File: config.mk
export PLATFORM = asap7
export DESIGN_NAME = hamming_deser
export DESIGN_NICKNAME = d
export VERILOG_FILES = /design/src/rtl/hamming_deser.sv
export SDC_FILE = /design/constraint.sdc
export NUM_CORES = 1
export LEC_CHECK = 0
export ABC_AREA = 0
export BUFFER_PORTS_ARGS = -buffer_cell BUFx4_ASAP7_75t_R
export CAP_MARGIN = 40
export CORE_AREA = 1 1 15.1 15.3
export CORNER = BC
export CTS_CLUSTER_DIAMETER = 20
export DETAILED_ROUTE_END_ITERATION = 12
export DIE_AREA = 0 0 16.1 16.3
export SETUP_SLACK_MARGIN = 15.0
export SYNTH_ARGS = -nofsm -noshare
export SYNTH_HDL_FRONTEND = slang
export SYNTH_SLANG_ARGS = --single-unit
File: constraint.sdc
# times in ps, capacitances in fF
create_clock -name clk -period 340 [get_ports clk]
set_clock_uncertainty 10 [all_clocks]
set_input_delay 17 -clock clk [delete_from_list [all_inputs] [get_ports clk]]
set_output_delay 17 -clock clk [all_outputs]
set_load 5 [all_outputs]
File: src/rtl/hamming_deser.sv
// Serial-to-parallel collector for Hamming codewords feeding a small output FIFO.
// Bits arrive MSB (hamming position 1) first; words pass through unmodified.
module hamming_deser #(
    parameter  int IP_BIT = 8,
    parameter  int DEPTH  = 4,
    localparam int CODE_W = IP_BIT + 4,
    localparam int LVL_W  = $clog2(DEPTH) + 1
) (
    input  logic              clk,
    input  logic              rst_n,
    input  logic              in_valid,
    input  logic              in_bit,
    input  logic              out_ready,
    output logic              out_valid,
    output logic [CODE_W-1:0] out_code,
    output logic [LVL_W-1:0]  level,
    output logic              overflow
);

    localparam int PTR_W = $clog2(DEPTH);
    localparam int CNT_W = $clog2(CODE_W);
    localparam logic [CNT_W-1:0] LAST_CNT = CNT_W'(CODE_W - 1);
    localparam logic [LVL_W-1:0] FULL_LVL = LVL_W'(DEPTH);

    typedef enum logic [0:0] {
        IDLE    = 1'b0,
        COLLECT = 1'b1
    } state_t;

    state_t              state_q, state_d;
    logic [CNT_W-1:0]    cnt_q, cnt_d;
    logic [CODE_W-1:0]   shift_q, shift_d;
    logic [PTR_W-1:0]    rd_ptr_q, rd_ptr_d;
    logic [PTR_W-1:0]    wr_ptr_q, wr_ptr_d;
    logic [LVL_W-1:0]    level_q, level_d;
    logic                out_valid_q, out_valid_d;
    logic [CODE_W-1:0]   out_code_q, out_code_d;
    logic                overflow_q, overflow_d;
    logic [CODE_W-1:0]   mem_q [DEPTH];
    logic [CODE_W-1:0]   mem_d [DEPTH];

    logic                push_s;
    logic                pop_s;
    logic                full_s;
    logic                accept_s;
    logic [CODE_W-1:0]   push_word_s;
    logic [CODE_W-1:0]   head_s;

    assign push_word_s = {shift_q[CODE_W-2:0], in_bit};

    // Bit collection FSM: count valid bits and flag the word-completing cycle.
    always_comb begin
        state_d = state_q;
        cnt_d   = cnt_q;
        shift_d = shift_q;
        push_s  = 1'b0;
        if (in_valid) begin
            shift_d = push_word_s;
        end else begin
            shift_d = shift_q;
        end
        case (state_q)
            IDLE: begin
                if (in_valid) begin
                    state_d = COLLECT;
                    cnt_d   = CNT_W'(1);
                end else begin
                    state_d = IDLE;
                end
            end
            COLLECT: begin
                if (in_valid && (cnt_q == LAST_CNT)) begin
                    state_d = IDLE;
                    cnt_d   = {CNT_W{1'b0}};
                    push_s  = 1'b1;
                end else if (in_valid) begin
                    cnt_d   = cnt_q + CNT_W'(1);
                end else begin
                    cnt_d   = cnt_q;
                end
            end
            default: begin
                state_d = IDLE;
                cnt_d   = {CNT_W{1'b0}};
            end
        endcase
    end

    // FIFO bookkeeping; the registered head is precomputed from next-state pointers.
    always_comb begin
        pop_s      = out_valid_q & out_ready;
        full_s     = (level_q == FULL_LVL);
        accept_s   = push_s & (~full_s | pop_s);
        overflow_d = overflow_q | (push_s & full_s & ~pop_s);
        mem_d      = mem_q;
        if (accept_s) begin
            mem_d[wr_ptr_q] = push_word_s;
        end else begin
            mem_d[wr_ptr_q] = mem_q[wr_ptr_q];
        end
        case ({accept_s, pop_s})
            2'b10:   level_d = level_q + LVL_W'(1);
            2'b01:   level_d = level_q - LVL_W'(1);
            default: level_d = level_q;
        endcase
        rd_ptr_d = pop_s    ? (rd_ptr_q + PTR_W'(1)) : rd_ptr_q;
        wr_ptr_d = accept_s ? (wr_ptr_q + PTR_W'(1)) : wr_ptr_q;
        // A word landing in the slot the head moves onto is not in mem_q yet.
        if (accept_s && (rd_ptr_d == wr_ptr_q)) begin
            head_s = push_word_s;
        end else begin
            head_s = mem_q[rd_ptr_d];
        end
        out_valid_d = (level_d != {LVL_W{1'b0}});
        out_code_d  = out_valid_d ? head_s : {CODE_W{1'b0}};
    end

    // Control and output registers.
    always_ff @(posedge clk or negedge rst_n) begin
        if (!rst_n) begin
            state_q     <= IDLE;
            cnt_q       <= {CNT_W{1'b0}};
            shift_q     <= {CODE_W{1'b0}};
            rd_ptr_q    <= {PTR_W{1'b0}};
            wr_ptr_q    <= {PTR_W{1'b0}};
            level_q     <= {LVL_W{1'b0}};
            out_valid_q <= 1'b0;
            out_code_q  <= {CODE_W{1'b0}};
            overflow_q  <= 1'b0;
        end else begin
            state_q     <= state_d;
            cnt_q       <= cnt_d;
            shift_q     <= shift_d;
            rd_ptr_q    <= rd_ptr_d;
            wr_ptr_q    <= wr_ptr_d;
            level_q     <= level_d;
            out_valid_q <= out_valid_d;
            out_code_q  <= out_code_d;
            overflow_q  <= overflow_d;
        end
    end

    // Word storage; contents are only observed through the registered head.
    always_ff @(posedge clk) begin
        mem_q <= mem_d;
    end

    assign out_valid = out_valid_q;
    assign out_code  = out_code_q;
    assign level     = level_q;
    assign overflow  = overflow_q;

endmodule

==> metrics.cfg <==
[logic_synthesis]
synth-seq-cells=85
avgSynthCellArea_um2=0.1363
yosysTopAreaCell=DFFASRHQNx1
synth.distinct_cells=38
synthFlopType=DFFHQNx1
netlist_instances=498
synth_top_area_share=0.2066
async_reset_ff_frac=0.4353
synthTopCellsByArea=DFFASRHQNx1, DFFHQNx1, OA21x2
netlist_area_um2=67.88
yosysSeqAreaShare=0.4128
yosysWarningCount=1

[worst_setup_path]
start_kind=flip-flop
critPathRequiredTime_ps=373
critPathMaxStageDelay_ps=61
cp_cell_sequence=OR2x2 -> OR5x1 -> NOR2x2 -> OA221x2 -> INVx1 -> OA211x2
timing.rr.start=cnt_q[0]$_DFFE_PN0P_
slowest_stage=OR5x1
crit_arrival_ps=329
worstSetupEndpointType=flip-flop
critPathKind=flip-flop to flip-flop
startpoint=cnt_q[0]$_DFFE_PN0P_
critPathMaxFanout=13

[cells_and_area]
area_growth_syn_to_layout_pct=10.65
drive_gt1_frac=0.3797
multi_input_area_um2=34.57
post-route-cell-area_um2=75.12
seq_area_um2=28.02
stdcell_count=657
fillCellCount=933
finalNetCount=553
antenna_cells=0
utilization=0.3811

[cts]
cts_tree=built
h-tree-depth=3
cts_hold_buffers=8
clk_path_buf_depth=2
clk_pin_slew_ps=19
clk_latency_ps=48
root_buffer=BUFx4
post-cts-setup-buffers=0
cts_buffers=9
cts-resized-gates=0
clock-sinks=85

[detailed_routing]
dr_wl_m3_um=676
drc=0
firstDrtPassIters=3
vias=4507
wire_per_inst_um=2.053
via_per_inst=6.860
drtAntennaViolNets=0
wl_m2_um=564
wl_mm=1.349
dr_wl_m4_um=83
drt_iter0_drc=136

[sta]
setup-tns-final_ps=0
finalMaxSlewViolations=0
finalSetupViolations=0
timing.slew.headroom=0.6146
hold_viol=0
setup_slack_ps=44.14
max_freq_ghz=3.380
min_period_ps=295.9
tightest_slew_ps=123.3
min_period_over_period=0.8702
rsz0062_at_grt=no

[placed_design]
portBuffers=21
pre_cts_slack_ps=50.65
dpl.hpwl_um=924.9
post_dp_cell_area_um2=72.35
place_inst=633
gp_congestion=0.5493

[pwr]
p_leak_nw=40.81
internal-power_w=0.001591
p_seq_frac=0.327
switching_share=0.3855
combPwrFrac=0.562
power.density_mw_per_mm2=34470
p_sw_w=0.0009982
clkPwrFrac=0.112
vdd_drop_max_uv=7116

[grt]
grt_first_pass_wirelength_mm=2.166
grt_max_degree=38
grt_overflow=0
grt_pass1_vias=4260
grt_usage=0.06418

[min_path]
hold_class=input pin to asynchronous set/reset pin

[flow_run]
maxCapViolations=0

[floorplan]
initial_core_util=0.3444
die_h_um=16.30
fp-row-count=52
dieArea_um2=262.4
coreArea_um2=197.1
fp.dieW_um=16.10
num_io_pins=22

[status]
status=complete, no violations

critical path, delay by kind of cell, from the launching register on:
family                 cells  cell delay (ps)
and+or+nand+nor            3              114
AOI/OAI and AO/OA          2               70
DFF                        1               55
buffers and inverters      1               33
final timing paths:
check,endpoint,slack (ps),depth (start not counted)
max,out_code[3]$_DFF_PN0_,44,6
min,shift_q[3]$_DFFE_PN0P_,4,3
max reg2reg,out_code[3]$_DFF_PN0_,44,6
min reg2reg,overflow$_DFF_PN0_,28,1
max in group asynchronous,wr_ptr_q[0]$_DFFE_PN0P_,286,3
min in group clk,overflow$_DFF_PN0_,7,4
layout make-up:
| cell class | count | share of cell area |
|---|---|---|
| clock buffer | 14 | 0.02737 |
| clock inverter | 2 | 0.001747 |
| inverter | 47 | 0.02814 |
| multi-input combinational | 330 | 0.4602 |
| sequential | 85 | 0.3731 |
| tap | 104 | 0.04037 |
| tie | 37 | 0.02155 |
| timing repair buffer | 38 | 0.04755 |
synthesized netlist by cell type (11+ instances only):
| cell | instances |
|---|---|
| AND2x2 | 32 |
| OA21x2 | 46 |
| AO21x2 | 21 |
| BUFx2 | 24 |
| NOR2x1 | 42 |
| OA211x2 | 28 |
| AO21x1 | 38 |
| NAND2x1 | 23 |
| OR2x2 | 11 |
| DFFASRHQNx1 | 37 |
| AOI211x1 | 24 |
| DFFHQNx1 | 48 |
| INVx1 | 44 |
| OR3x1 | 22 |
| AOI21x1 | 18 |
sequential cells by signal (all words and copies together), names as in the netlist:
| register | cells |
|---|---|
| cnt_q | 4 |
| level | 3 |
| mem_q | 48 |
| out_code | 12 |
| out_valid | 1 |
| overflow | 1 |
| rd_ptr_q | 2 |
| shift_q | 11 |
| state_q | 1 |
| wr_ptr_q | 2 |
cells by family (layout without fill, tap and decap cells):
family,after synthesis,count (layout),share of synthesized area
AND/OR/NAND/NOR,141,141,0.1864
AO/OA/AOI/OAI,181,181,0.3039
other,1,37,0.0006443
buffers and inverters,82,101,0.07732
XOR/XNOR,8,8,0.01890
flip-flops,85,85,0.4128
per-layer routing:
metal / share of wire / GRT usage / vias to the layer above
M2: 0.42 / 0.1477 / 2561
M6: 0 / 0 / 0
M5: 0.019 / 0.01909 / 0
M7: 0 / 0 / -
M1: - / - / 1752
M3: 0.50 / 0.1306 / 173
M4: 0.062 / 0.01452 / 21
power groups by stage:
stage	clock network (W)	logic [W]	registers [W]
2_1_floorplan	0	0.00132	0.000820
3_3_place_gp	0	0.00144	0.000856
3_5_place_dp	0	0.00145	0.000859
4_1_cts	0.000294	0.00146	0.000846
5_1_grt	0.000305	0.00152	0.000857
6_report	0.000289	0.00146	0.000846
cells in the final DEF, fill, tap and decap left out, drive strengths merged:
cell and instances:
AO21 59, OR3 23, NOR2 43, INV 49, AOI21 18, XOR2 1, OR4 2, BUF 52
AO22 2, DFFASRHQN 37, OA221 1, OAI22 1, OR2 12, DFFHQN 48, OA33 1, XNOR2 7
AND2 33, NAND2 23, OR5 1, TIEHI 37, OA21 46, AND3 4, AOI211 24, OA211 28
OAI21 1
stage by stage:
stage / hold WS, ps / power (W)
final: 3.562 / 0.002590
after global routing: 4.609 / 0.002683
after CTS: 3.504 / 0.002597
after detailed placement: 21.49 / 0.002309
after global placement: 20.78 / 0.002297
after floorplan: -9.904 / 0.002142
(Power assumes the default switching activity.)
